==> config.mk <==
export PLATFORM = asap7
export DESIGN_NAME = aclk_keybuf_flat
export DESIGN_NICKNAME = d
export VERILOG_FILES = /design/src/rtl/aclk_pkg.sv /design/src/rtl/aclk_keybuf_if.sv /design/src/rtl/aclk_idle_timer.sv /design/src/rtl/aclk_keybuf.sv /design/src/flat_wrapper.sv
export SDC_FILE = /design/constraint.sdc
export NUM_CORES = 1
export LEC_CHECK = 0
export BUFFER_PORTS_ARGS = -buffer_cell BUFx2_ASAP7_75t_R
export CAP_MARGIN = 20
export CORE_UTILIZATION = 55
export CORNER = BC
export DETAILED_ROUTE_END_ITERATION = 16
export PLACE_DENSITY = 0.8
export SLEW_MARGIN = 20
export SYNTH_ARGS = -nofsm -noshare
export SYNTH_HDL_FRONTEND = slang
export SYNTH_SLANG_ARGS = --single-unit
==> constraint.sdc <==
# times in ps, capacitances in fF
create_clock -name clock -period 240 [get_ports clock]
set_input_delay 12 -clock clock [delete_from_list [all_inputs] [get_ports clock]]
set_output_delay 12 -clock clock [all_outputs]
set_load 2 [all_outputs]
==> src/rtl/aclk_pkg.sv <==
// aclk_pkg: shared defaults, mode enum and digit-extract helper for the alarm-clock key buffer
//   DIGIT_W_DEF / KEY_MAX_DEF : default key-code width and largest accepted code
//   mode_t                    : buffer fill mode
//   digit_at()                : digit i of a flat digit bus (up to 8 digits of up to 8 bits)
package aclk_pkg;
    localparam int DIGIT_W_DEF = 4;
    localparam int KEY_MAX_DEF = 9;

    typedef enum logic [1:0] {MODE_EMPTY, MODE_ENTRY, MODE_FULL} mode_t;

    function automatic logic [7:0] digit_at(input logic [63:0] flat, input int i, input int w);
        digit_at = 8'((flat >> (i * w)) & ((64'd1 << w) - 64'd1));
    endfunction
endpackage

==> src/rtl/aclk_keybuf_if.sv <==
// aclk_keybuf_if: keypad-side command strobes and registered digit-buffer outputs
//   master: drives key/shift/backspace/clear/tick, observes digits/count/full/key_err/timeout
//   slave : the key buffer itself
interface aclk_keybuf_if #(
    parameter int NUM_DIGITS = 4,
    parameter int DIGIT_W    = aclk_pkg::DIGIT_W_DEF
);
    localparam int CW = $clog2(NUM_DIGITS + 1);

    logic [DIGIT_W-1:0]            key;
    logic                          shift;
    logic                          backspace;
    logic                          clear;
    logic                          tick;
    logic [NUM_DIGITS*DIGIT_W-1:0] digits;
    logic [CW-1:0]                 count;
    logic                          full;
    logic                          key_err;
    logic                          timeout;

    modport master (
        output key, shift, backspace, clear, tick,
        input  digits, count, full, key_err, timeout
    );

    modport slave (
        input  key, shift, backspace, clear, tick,
        output digits, count, full, key_err, timeout
    );
endinterface

==> src/rtl/aclk_idle_timer.sv <==
// aclk_idle_timer: counts enabled ticks and pulses done on the TIMEOUT_TICKS-th one (0 disables)
//   clock, reset : rising-edge clock, synchronous active-high reset
//   clr_i        : zero the count (activity); suppresses done in the same cycle
//   en_i         : qualified tick
//   done_o       : combinational, high in the cycle whose edge completes the count
module aclk_idle_timer #(
    parameter int TIMEOUT_TICKS = 10
) (
    input  logic clock,
    input  logic reset,
    input  logic clr_i,
    input  logic en_i,
    output logic done_o
);
    localparam int TW = TIMEOUT_TICKS > 0 ? $clog2(TIMEOUT_TICKS + 1) : 1;

    logic [TW-1:0] cnt_q;

    assign done_o = TIMEOUT_TICKS > 0 && en_i && !clr_i && cnt_q == TW'(TIMEOUT_TICKS - 1);

    always_ff @(posedge clock) begin
        if (reset || clr_i || done_o)
            cnt_q <= '0;
        else if (en_i && TIMEOUT_TICKS > 0)
            cnt_q <= cnt_q + TW'(1);
    end
endmodule

==> src/rtl/aclk_keybuf.sv <==
// aclk_keybuf: shift buffer of key digits with count, backspace, clear, invalid-key reject and idle timeout
//   clock, reset : rising-edge clock, synchronous active-high reset
//   kb (slave)   : key/shift/backspace/clear/tick in; digits/count/full/key_err/timeout out (all registered)
module aclk_keybuf
    import aclk_pkg::*;
#(
    parameter int NUM_DIGITS    = 4,
    parameter int DIGIT_W       = DIGIT_W_DEF,
    parameter int KEY_MAX       = KEY_MAX_DEF,
    parameter int TIMEOUT_TICKS = 10
) (
    input logic          clock,
    input logic          reset,
    aclk_keybuf_if.slave kb
);
    localparam int            CW   = $clog2(NUM_DIGITS + 1);
    localparam int            BW   = NUM_DIGITS * DIGIT_W;
    localparam logic [CW-1:0] CMAX = CW'(NUM_DIGITS);

    logic [BW-1:0] dig_q, dig_d;
    logic [CW-1:0] cnt_q, cnt_d;
    logic          err_q, err_d, to_q;
    mode_t         mode_q, mode_d;
    logic          valid, do_bs, do_sh, act, fire, wipe;

    // Priority clear > backspace > shift; a backspace on an empty buffer still blocks a shift.
    always_comb begin
        valid  = kb.key <= DIGIT_W'(KEY_MAX);
        do_bs  = !kb.clear && kb.backspace && cnt_q != '0;
        do_sh  = !kb.clear && !kb.backspace && kb.shift;
        act    = kb.clear || do_bs || do_sh;
        wipe   = kb.clear || fire;
        dig_d  = wipe ? '0 :
                 do_bs ? {DIGIT_W'(0), dig_q[BW-1:DIGIT_W]} :
                 do_sh && valid ? {dig_q[BW-DIGIT_W-1:0], kb.key} : dig_q;
        cnt_d  = wipe ? '0 :
                 do_bs ? cnt_q - CW'(1) :
                 do_sh && valid && cnt_q != CMAX ? cnt_q + CW'(1) : cnt_q;
        err_d  = do_sh && !valid;
        mode_d = cnt_d == '0 ? MODE_EMPTY : cnt_d == CMAX ? MODE_FULL : MODE_ENTRY;
    end

    always_ff @(posedge clock) begin
        if (reset)
            mode_q <= MODE_EMPTY;
        else
            mode_q <= mode_d;
    end

    always_ff @(posedge clock) begin
        if (reset) begin
            dig_q <= '0;
            cnt_q <= '0;
            err_q <= 1'b0;
            to_q  <= 1'b0;
        end else begin
            dig_q <= dig_d;
            cnt_q <= cnt_d;
            err_q <= err_d;
            to_q  <= fire;
        end
    end

    // Any command (including a rejected key) counts as activity and zeroes the idle count.
    aclk_idle_timer #(.TIMEOUT_TICKS(TIMEOUT_TICKS)) u_timer (
        .clock  (clock),
        .reset  (reset),
        .clr_i  (act),
        .en_i   (kb.tick && mode_q == MODE_ENTRY),
        .done_o (fire)
    );

    assign kb.digits  = dig_q;
    assign kb.count   = cnt_q;
    assign kb.full    = mode_q == MODE_FULL;
    assign kb.key_err = err_q;
    assign kb.timeout = to_q;
endmodule

==> src/flat_wrapper.sv <==
// flat-port wrapper written by rule: the top's interface ports become plain ports
module aclk_keybuf_flat import aclk_pkg::*;
#(
    parameter int NUM_DIGITS    = 4,
    parameter int DIGIT_W       = DIGIT_W_DEF,
    parameter int KEY_MAX       = KEY_MAX_DEF,
    parameter int TIMEOUT_TICKS = 10
)
  (clock, reset, kb_key, kb_shift, kb_backspace, kb_clear, kb_tick, kb_digits, kb_count, kb_full, kb_key_err, kb_timeout);
  aclk_keybuf_if #(.NUM_DIGITS(NUM_DIGITS), .DIGIT_W(DIGIT_W)) kb_i ();
  input logic clock;
  input logic reset;
  input wire logic [$bits(kb_i.key)-1:0] kb_key;
  input wire logic [$bits(kb_i.shift)-1:0] kb_shift;
  input wire logic [$bits(kb_i.backspace)-1:0] kb_backspace;
  input wire logic [$bits(kb_i.clear)-1:0] kb_clear;
  input wire logic [$bits(kb_i.tick)-1:0] kb_tick;
  output wire logic [$bits(kb_i.digits)-1:0] kb_digits;
  output wire logic [$bits(kb_i.count)-1:0] kb_count;
  output wire logic [$bits(kb_i.full)-1:0] kb_full;
  output wire logic [$bits(kb_i.key_err)-1:0] kb_key_err;
  output wire logic [$bits(kb_i.timeout)-1:0] kb_timeout;
  assign kb_i.key = kb_key;
  assign kb_i.shift = kb_shift;
  assign kb_i.backspace = kb_backspace;
  assign kb_i.clear = kb_clear;
  assign kb_i.tick = kb_tick;
  assign kb_digits = kb_i.digits;
  assign kb_count = kb_i.count;
  assign kb_full = kb_i.full;
  assign kb_key_err = kb_i.key_err;
  assign kb_timeout = kb_i.timeout;
  aclk_keybuf #(.NUM_DIGITS(NUM_DIGITS), .DIGIT_W(DIGIT_W), .KEY_MAX(KEY_MAX), .TIMEOUT_TICKS(TIMEOUT_TICKS)) u_core (.clock(clock), .reset(reset), .kb(kb_i));
endmodule
### Yosys cells after proc, flatten, opt, wreduce, memory -nomap -nowiden

Cells that the tools add are included.

| word-level totals | value |
|---|---|
| register bits | 27 |
| input bits | 10 |
| output and inout bits | 22 |
| word-level logic and storage cells | 47 |

| operators by class | value |
|---|---|
| $add $sub $neg | 3 |
| $lt $le $gt $ge | 1 |
| equal/unequal tests | 5 |
| multiplexer cells | 6 |
| reduce and logical (&&, ||, !) cells | 25 |

Operators with widths:

| cell | number |
|---|---|
| 2-to-1 mux 12 bit | 2 |
| logical AND 1 bit | 10 |
| 2-to-1 mux 3 bit | 3 |
| logical OR 1 bit | 5 |
| adder 4 x 1 -> 4 bit (second input constant) | 1 |
| equality test 4 bit (second input constant) | 1 |
| less-or-equal comparator 4 bit (second input constant) | 1 |
| zero test 1 bit | 4 |
| OR reduction 2 bit | 2 |
| adder 3 x 1 -> 3 bit (second input constant) | 1 |
| equality test 3 bit (second input constant) | 1 |
| zero test 3 bit | 1 |
| != test 3 bit (second input constant) | 1 |
| nonzero test 3 bit | 1 |
| OR reduction 3 bit | 1 |
| subtractor 3 x 1 -> 3 bit (second input constant) | 1 |
| equality test 2 x 1 -> 1 bit (second input constant) | 1 |
| equality test 2 bit (second input constant) | 1 |
| 2-to-1 mux 2 bit | 1 |
| nonzero test 2 bit | 1 |

### Depth between registers and ports, before layout

Gate-level depths: netlist (run 1).

| logic depth | value |
|---|---|
| word-level depth | 12 |
| depth in mapped cells | 6 |
| depth with buffers taken out | 5 |

### Cells and area by module

From an unflattened synthesis (run 1), not the netlist that was laid out.

| second synthesis, totals | value |
|---|---|
| cells, all modules | 170 |
| area total of the unflattened synthesis | 20.718 um^2 |

By module, submodules not included:

| module | times used | cells an instance | area an instance (um^2) | sequential area each (um^2) |
|---|---|---|---|---|
| aclk_keybuf | 1 | 144 | 17.511 | 6.707 |
| aclk_idle_timer | 1 | 26 | 3.208 | 1.166 |

### Worst setup path after synthesis (run 1)

No wires, ideal clock.

| timing path | value |
|---|---|
| kind | register to register |
| from | register u_core.cnt_q[0] (netlist: u_core.kb.count[0]) |
| to | register u_core.cnt_q[0] (netlist: u_core.kb.count[0]) |
| library setup time | 10.1 ps |
| arrival time | 169.4 ps |
| data required time | 229.9 ps |
| setup slack | 60.5 ps |
| stages on the path, launching flop included | 7 |
| buffers on the path | 1 |
| clock period less this slack | 179.5 ps |
| cells stage by stage | DFFHQNx1 -> AND3x1 -> OR3x2 -> AND5x2 -> NOR2x2 -> BUFx6f -> OA211x2 |

| on the way | value |
|---|---|
| word-level cells in the longest chain between the ends | 9 |
| elaborated cells on any way between the ends | 15 |
| those cells by class | 2 x add/sub; 1 x eq/ne; 3 x mux; 9 x reduce/logical |

RTL lines:

| what | RTL line | text |
|---|---|---|
| start, declared | aclk_keybuf.sv:21 | `logic [CW-1:0] cnt_q, cnt_d;` |
| start signal, assigned | aclk_keybuf.sv:58 | `cnt_q <= cnt_d;` |
| parallel branches: the longest is 8 deep, another holds adder 3 x 1 -> 3 bit | - |  |
| 2-to-1 mux 3 bit * | aclk_keybuf.sv:36 | `cnt_d = wipe ? '0 :` |

Every way passes the cells marked *.
A chain may end at the register's enable or synchronous reset.

### Final worst setup path (run 1)

| timing path | value |
|---|---|
| from | register u_core.cnt_q[0] (netlist: u_core.kb.count[0]) |
| to | register u_core.u_timer.cnt_q[2] |

| on the way | value |
|---|---|
| word-level cells in the longest chain between the ends | 8 |
| elaborated cells on any way between the ends | 9 |
| those cells by class | 9 x reduce/logical |

RTL lines:

| what | RTL line | text |
|---|---|---|
| nonzero test 3 bit * | aclk_keybuf.sv:29 | `do_bs = !kb.clear && kb.backspace && cnt_q != '0;` |
| logical AND 1 bit * | aclk_keybuf.sv:29 |  |
| logical OR 1 bit * (2 in series) | aclk_keybuf.sv:31 | `act = kb.clear \|\| do_bs \|\| do_sh;` |
| zero test 1 bit | aclk_idle_timer.sv:19 | `assign done_o = TIMEOUT_TICKS > 0 && en_i && !clr_i && cnt_q == TW'(TIMEOUT_TICKS - 1);` |
| logical AND 1 bit (2 in series) | aclk_idle_timer.sv:19 |  |
| logical OR 1 bit * | aclk_idle_timer.sv:22 | `if (reset \|\| clr_i \|\| done_o)` |
| end signal, assigned | aclk_idle_timer.sv:25 | `cnt_q <= cnt_q + TW'(1);` |
| end, declared | aclk_idle_timer.sv:17 | `logic [TW-1:0] cnt_q;` |

Mark *: on every way between the ends. The rest lies on a longest branch, timed or not.

==> impl_metrics.toml, run 1 <==
[cts]
clock_tree.root_cell = "BUFx2"
cts_resized = 0
clockBufferDepth = 2
clock_latency_ps = 38
cts_tree = "built"
h-tree-depth = 1
cts.sinks = 27
clkTransAtPathRegs_ps = 35
cts_setup_buffers = 0
cts_buffers = 3

[setup_path]
critPathMaxFanout = 29
crit_type = "reg2reg"
path_cells = "AND3x1 > OR3x2 > BUFx3 > AND4x1 > AND3x1"
worstPathArrival_ps = 226
crit_path_frequent_cell = "AND3x1"
path_buf_inv = 1
worstPathRequired_ps = 269
crit_path_start_kind = "flip-flop"
critPathMaxStageDelay_ps = 56
cp-end-kind = "flip-flop"
crit_family = "simple AND/OR/NAND/NOR gates"
cp_slowest_cell = "DFFHQNx1"

[sta]
worst_pin_slew_ps = 62.9
finalCritPeriodShare = 0.821
finalHoldViolCount = 0
rsz0062_at_grt = "false"
skew_ps = 3.38
setup_viol = 0
min_period_ps = 197
maxSlewHeadroom = 0.803
max_freq_mhz = 5080
tns_ps = 0
drv_slew = 0

[global_routing]
grt_max_degree = 30
grt_use_total = 0.0735
overflow = 0
first_global_vias = 1594
grt_pass1_wl_um = 656

[placed_design]
placedCellCount = 251
hpwl_um = 290
gp_routability_congestion = 0.503
port_buffers = 31

[synthesis]
yosysUniqueCellTypes = 24
ys_warn_count = 1
syn-cell-area_um2 = 21.3
synth_top_area_share = 0.369
yosys_register_bits = 27
yosys.area.top_type = "DFFHQNx1"
synth.area.top_cells = "DFFHQNx1 (37%), OA211x2 (7.7%), INVx1 (6.8%)"
synth-seq-area-share = 0.369
synthCells = 182
syn-num-nets = 192
syn-mean-instance-area_um2 = 0.117

[drt]
ant_nets = 0
avgViaCountPerCell = 6.31
routed_wirelength_um = 382
drt_pre_antenna_iters = 2
vias = 1635
first_iter_violations = 58
wl_per_cell_um = 1.47
route.detailed.drc = 0

[layout]
diodes = 0
layoutNonFillerInstCount = 259
drive_gt1_frac = 0.423
ff_latch_area_um2 = 7.87
area_delta_synth_final_pct = 17.7
fill_cells = 206
nets = 226
final_common_cell = "BUFx2"
multi_input_area_um2 = 11.2
final_cell_mix = "BUFx2 (38), INVx1 (33), DFFHQNx1 (27)"
fin_util = 0.687

[power_and_ir_drop]
pwr_density_cell_nw_per_um2 = 12200
p_leak_nw = 16.5
vdd_drop_max_mv = 3.61
power_uw = 305

[die]
die_area_um2 = 67.7
coreArea_um2 = 36.6
ios = 32
start_util = 0.583
fp.dieW_um = 8.23
die_h_um = 8.23
row_count = 22

[run]
maxCapViolations = 0

[status]
status = "completed"

[hold_path]
min_path_type = "in2reg"
==> layer usage <==
metal  up-vias  global-route usage  routed length [µm]  share of wire
M7           -                   0                   0              0
M1         658                   -                   -              -
M6           0                   0                   0              0
M2         860               0.157                 140           0.37
M5           0              0.0277                  14          0.037
M4          18              0.0246                  40           0.10
M3          99               0.150                 187           0.49
==> Yosys cell counts <==
library cell,instances
OAI21x1,1
DFFHQNx1,27
OA22x2,1
OR3x1,4
AOI21x1,1
BUFx6f,1
NAND2x1,14
XNOR2x2,3
BUFx2,5
AND2x2,13
NOR3x1,1
AND3x1,12
NOR2x1,14
INVx2,1
INVx1,33
AND5x2,1
BUFx3,3
OR4x1,3
AND4x1,3
AO21x1,11
NOR2x2,1
OA21x2,14
OR3x2,1
OA211x2,14
==> flip-flops by register name, indices dropped and copies added, names as in the netlist <==
register	cells
u_core.kb.count	3
u_core.kb.digits	16
u_core.kb.key_err	1
u_core.kb.timeout	1
u_core.mode_q	2
u_core.u_timer.cnt_q	4
==> cells by family after synthesis <==
logic type | count (synthesis) | share of synthesized area
buf+inv | 43 | 0.107
simple gates | 67 | 0.295
xor+xnor | 3 | 0.0226
compound gates | 42 | 0.206
flops | 27 | 0.369
==> metrics by stage <==
| stage | hold slack [ps] | area, µm² | setup slack, ps |
|---|---|---|---|
| after detailed placement | 32.6 | 24.4 | 40.5 |
| after floorplan | 18.8 | 21.3 | 60.5 |
| after global routing | 4.74 | 25.1 | 34.1 |
| after CTS | 6.35 | 25.1 | 43.3 |
| after global placement | 32.5 | 24.4 | 45.1 |
| final | 6.56 | 25.1 | 43.0 |
==> worst reg2reg max path, stage delays in order, from the launching register on <==
cell and delay [ps]:
DFFHQNx1 56, AND3x1 25, OR3x2 16, BUFx3 31
AND4x1 39, AND3x1 21
==> report_power, final <==
part,total (mW),internal [mW],switching [mW]
clock network,0.0985,0.0457,0.0528
logic,0.0339,0.0160,0.0178
registers,0.173,0.171,0.00176
==> layout make-up <==
type / instances / area share
clock buffers: 4 / 0.0180
inverters: 34 / 0.0598
multi-input cells: 112 / 0.445
flip-flops and latches: 27 / 0.314
well taps: 44 / 0.0511
repair buffers: 38 / 0.112
==> repair_timing <==
item,CTS,global route
setup endpoints to repair,0,0
hold endpoints to repair,2,0
hold buffers,4,0
==> worst paths after layout <==
path,cells after the start,from,slack (ps),endpoint
max,5,u_core.kb.count[0],43,u_core.u_timer.cnt_q[2]
min,3,kb_key[0],7,u_core.kb.digits[0]
max reg2reg,5,u_core.kb.count[0],43,u_core.u_timer.cnt_q[2]
min reg2reg,2,u_core.kb.digits[10],53,u_core.kb.digits[6]
Note: power is estimated with default switching activity, not from simulation.
==> run 2, diff against run 1 <==
--- a/config.mk
+++ b/config.mk
@@ -5,12 +5,13 @@
 export SDC_FILE = /design/constraint.sdc
 export NUM_CORES = 1
 export LEC_CHECK = 0
+export ABC_AREA = 1
 export BUFFER_PORTS_ARGS = -buffer_cell BUFx2_ASAP7_75t_R
 export CAP_MARGIN = 20
-export CORE_UTILIZATION = 55
+export CORE_UTILIZATION = 51
 export CORNER = BC
 export DETAILED_ROUTE_END_ITERATION = 16
-export PLACE_DENSITY = 0.8
+export PLACE_DENSITY = 0.78
 export SLEW_MARGIN = 20
 export SYNTH_ARGS = -nofsm -noshare
 export SYNTH_HDL_FRONTEND = slang
==> constraint.sdc (replaced) <==
# times in ps, capacitances in fF
create_clock -name clock -period 160 [get_ports clock]
set_input_delay 8 -clock clock [delete_from_list [all_inputs] [get_ports clock]]
set_output_delay 8 -clock clock [all_outputs]
set_load 2 [all_outputs]
==> impl_metrics.toml, run 2 <==
[layout]
diodes = 0
final_cell_mix = "BUFx2 (42), INVx1 (30), BUFx3 (27)"
largest_reg_flops = 16
multi_input_area_um2 = 14.0
layoutNonFillerInstCount = 313
fin_util = 0.695
drive_gt1_frac = 0.414
area_delta_synth_final_pct = 32.3
fill_cells = 242
final_common_cell = "BUFx2"
nets = 274
ff_latch_area_um2 = 7.92

[cts]
cts_tree = "built"
clock_latency_ps = 40
clock_tree.root_cell = "BUFx2"
clockBufferDepth = 2
cts.sinks = 27
cts_buffers = 3
h-tree-depth = 1
clkTransAtPathRegs_ps = 37

[synthesis]
synth_common_cells = "INVx1 (33), DFFHQNx1 (27), NOR2x1 (25)"
yosys_register_bits = 27
syn-mean-instance-area_um2 = 0.124
synth_most_common_cell = "INVx1"
synth_top_area_share = 0.326
ys_warn_count = 1
yosys.area.top_type = "DFFHQNx1"
synthCells = 195
syn-num-nets = 205
synth-seq-area-share = 0.326
syn-cell-area_um2 = 24.1
synth.area.top_cells = "DFFHQNx1 (33%), NOR2x1 (9.1%), NAND2x1 (7.6%)"
synth_flop_cell = "DFFHQNx1"
async_reset_ff_frac = 0
yosysUniqueCellTypes = 27

[placed_design]
port_buffers = 31
gp_routability_congestion = 0.530
hpwl_um = 347
placedCellCount = 293

[drt]
route.detailed.drc = 0
wl_m2_um = 177
wl_m3_um = 236
routed_wirelength_um = 462
wl_m4_um = 30
drt_pre_antenna_iters = 2
topRoutingLayerUsed = "M5"
first_iter_violations = 10
avgViaCountPerCell = 5.99
ant_nets = 0
wl_per_cell_um = 1.48
vias = 1875

[hold_path]
hold-path-endpoint = "u_core.u_timer.cnt_q[3]"
hold_path_depth = 4
worstHoldStart = "kb_backspace"
min_path_type = "in2reg"

[die]
die_h_um = 8.88
row_count = 25
fp.dieW_um = 8.88
coreArea_um2 = 45.9
ios = 32
start_util = 0.525
die_area_um2 = 78.8

[sta]
fin_hold_ws_ps = 3.55
worst_pin_slew_ps = 38.2
skew_ps = 5.00
finalCritPeriodShare = 1.09
maxSlewHeadroom = 0.881
timing.final.ws_setup_ps = -14.2
min_period_ps = 174
max_freq_mhz = 5740
rsz0062_at_grt = "true"
drv_slew = 0
setup_viol = 25
finalHoldViolCount = 0

[power_and_ir_drop]
seq_power_share = 0.493
vdd_drop_max_mv = 5.66
combPwrFrac = 0.132
sw_frac_of_total = 0.240
p_clk_frac = 0.375
switching_power_uw = 124
p_int_uw = 395
pwr_density_cell_nw_per_um2 = 16300
p_leak_nw = 22.8

[status]
status = "finished, violations left"
violations = "negative setup slack"

[setup_path]
worstPathArrival_ps = 207
crit_type = "reg2reg"
critPathMaxFanout = 6
worstPathRequired_ps = 192
r2r_start = "u_core.kb.count[0]"
reg2reg_depth = 8
r2r-end = "u_core.mode_q[0]"
ff2ff_setup_slack_ps = -14
crit_path_start_kind = "flip-flop"
cp-end-kind = "flip-flop"

[global_routing]
grt_pass1_wl_um = 780
grt_use_total = 0.0766
overflow = 0
first_global_vias = 1802
grt_max_degree = 20

[run]
maxCapViolations = 0
run 2: cell types whose count changed after synthesis, sizes merged, moves of 5 or more:
cell   delta
OA211    -14
OR3       -5
OA21      -9
NOR2     +13
AOI22     +7
NAND2     +9
NAND3     +7
AND2     -11
run 2: metrics by stage:
stage | power, mW | worst slack (ps) | TNS [ps] | area (µm²)
2_1_floorplan | 0.303 | -21.8 | -203 | 24.2
3_3_place_gp | 0.322 | -17.6 | -225 | 29.2
3_5_place_dp | 0.322 | -22.2 | -281 | 29.2
4_1_cts | 0.517 | -12.2 | -203 | 31.5
5_1_grt | 0.527 | -18.2 | -345 | 31.9
6_report | 0.519 | -14.2 | -242 | 31.9
run 2: power groups by stage:
| stage | logic (mW) | registers, mW | clock network (mW) |
|---|---|---|---|
| after floorplan | 0.0380 | 0.265 | 0 |
| after global placement | 0.0562 | 0.266 | 0 |
| after detailed placement | 0.0566 | 0.266 | 0 |
| after CTS | 0.0664 | 0.256 | 0.195 |
| after global routing | 0.0709 | 0.256 | 0.200 |
| final | 0.0684 | 0.256 | 0.195 |
run 2: worst max-delay path: stages, from the launching register on:
cell and delay [ps]:
DFFHQNx2 54, AND2x4 19, AOI21x1 11, BUFx6f 19, NOR2x2 15, INVx2 11
NAND3x1 13, NAND3x1 12, NAND2x1 12
run 2: logic make-up after synthesis:
logic type / share of synthesized area
buffers and inverters: 0.109
AND/OR/NAND/NOR: 0.354
XOR/XNOR: 0.0333
flip-flops: 0.326
AO/OA/AOI/OAI: 0.177
run 2: cell type report:
cell class / instances / share of cell area
Multi-Input combinational cell: 125 / 0.439
Sequential cell: 27 / 0.248
Timing Repair Buffer: 73 / 0.199
Inverter: 34 / 0.0484
Tap cell: 50 / 0.0457
Clock buffer: 4 / 0.0206
run 2: per-layer routing:
metal  vias to the layer above  track usage
M2                         998        0.166
M5                           0       0.0238
M3                          89        0.162
M1                         760            -
M6                           0            0
M4                          28       0.0180
M7                           -            0
run 2: what timing repair did:
action | CTS | global route
endpoints found under the hold margin | 7 | 0
pin swaps | 16 | 9
setup buffers | 6 | 1
cloned | 2 | 0
gates resized for setup | 10 | 6
hold buffers | 8 | 0
endpoints found under the setup margin | 25 | 26
run 2: how the worst max path moves through the flow:
stage	startpoint	endpoint	slack, ps	cells past startpoint
after floorplan	u_core.kb.count[1]	u_core.u_timer.cnt_q[0]	-22	8
after global placement	u_core.kb.count[0]	u_core.mode_q[0]	-18	7
after detailed placement	u_core.kb.count[0]	u_core.mode_q[0]	-22	7
after CTS	u_core.kb.count[0]	u_core.mode_q[0]	-12	8
after global routing	u_core.kb.count[1]	u_core.mode_q[0]	-18	8
final	u_core.kb.count[0]	u_core.mode_q[0]	-14	8
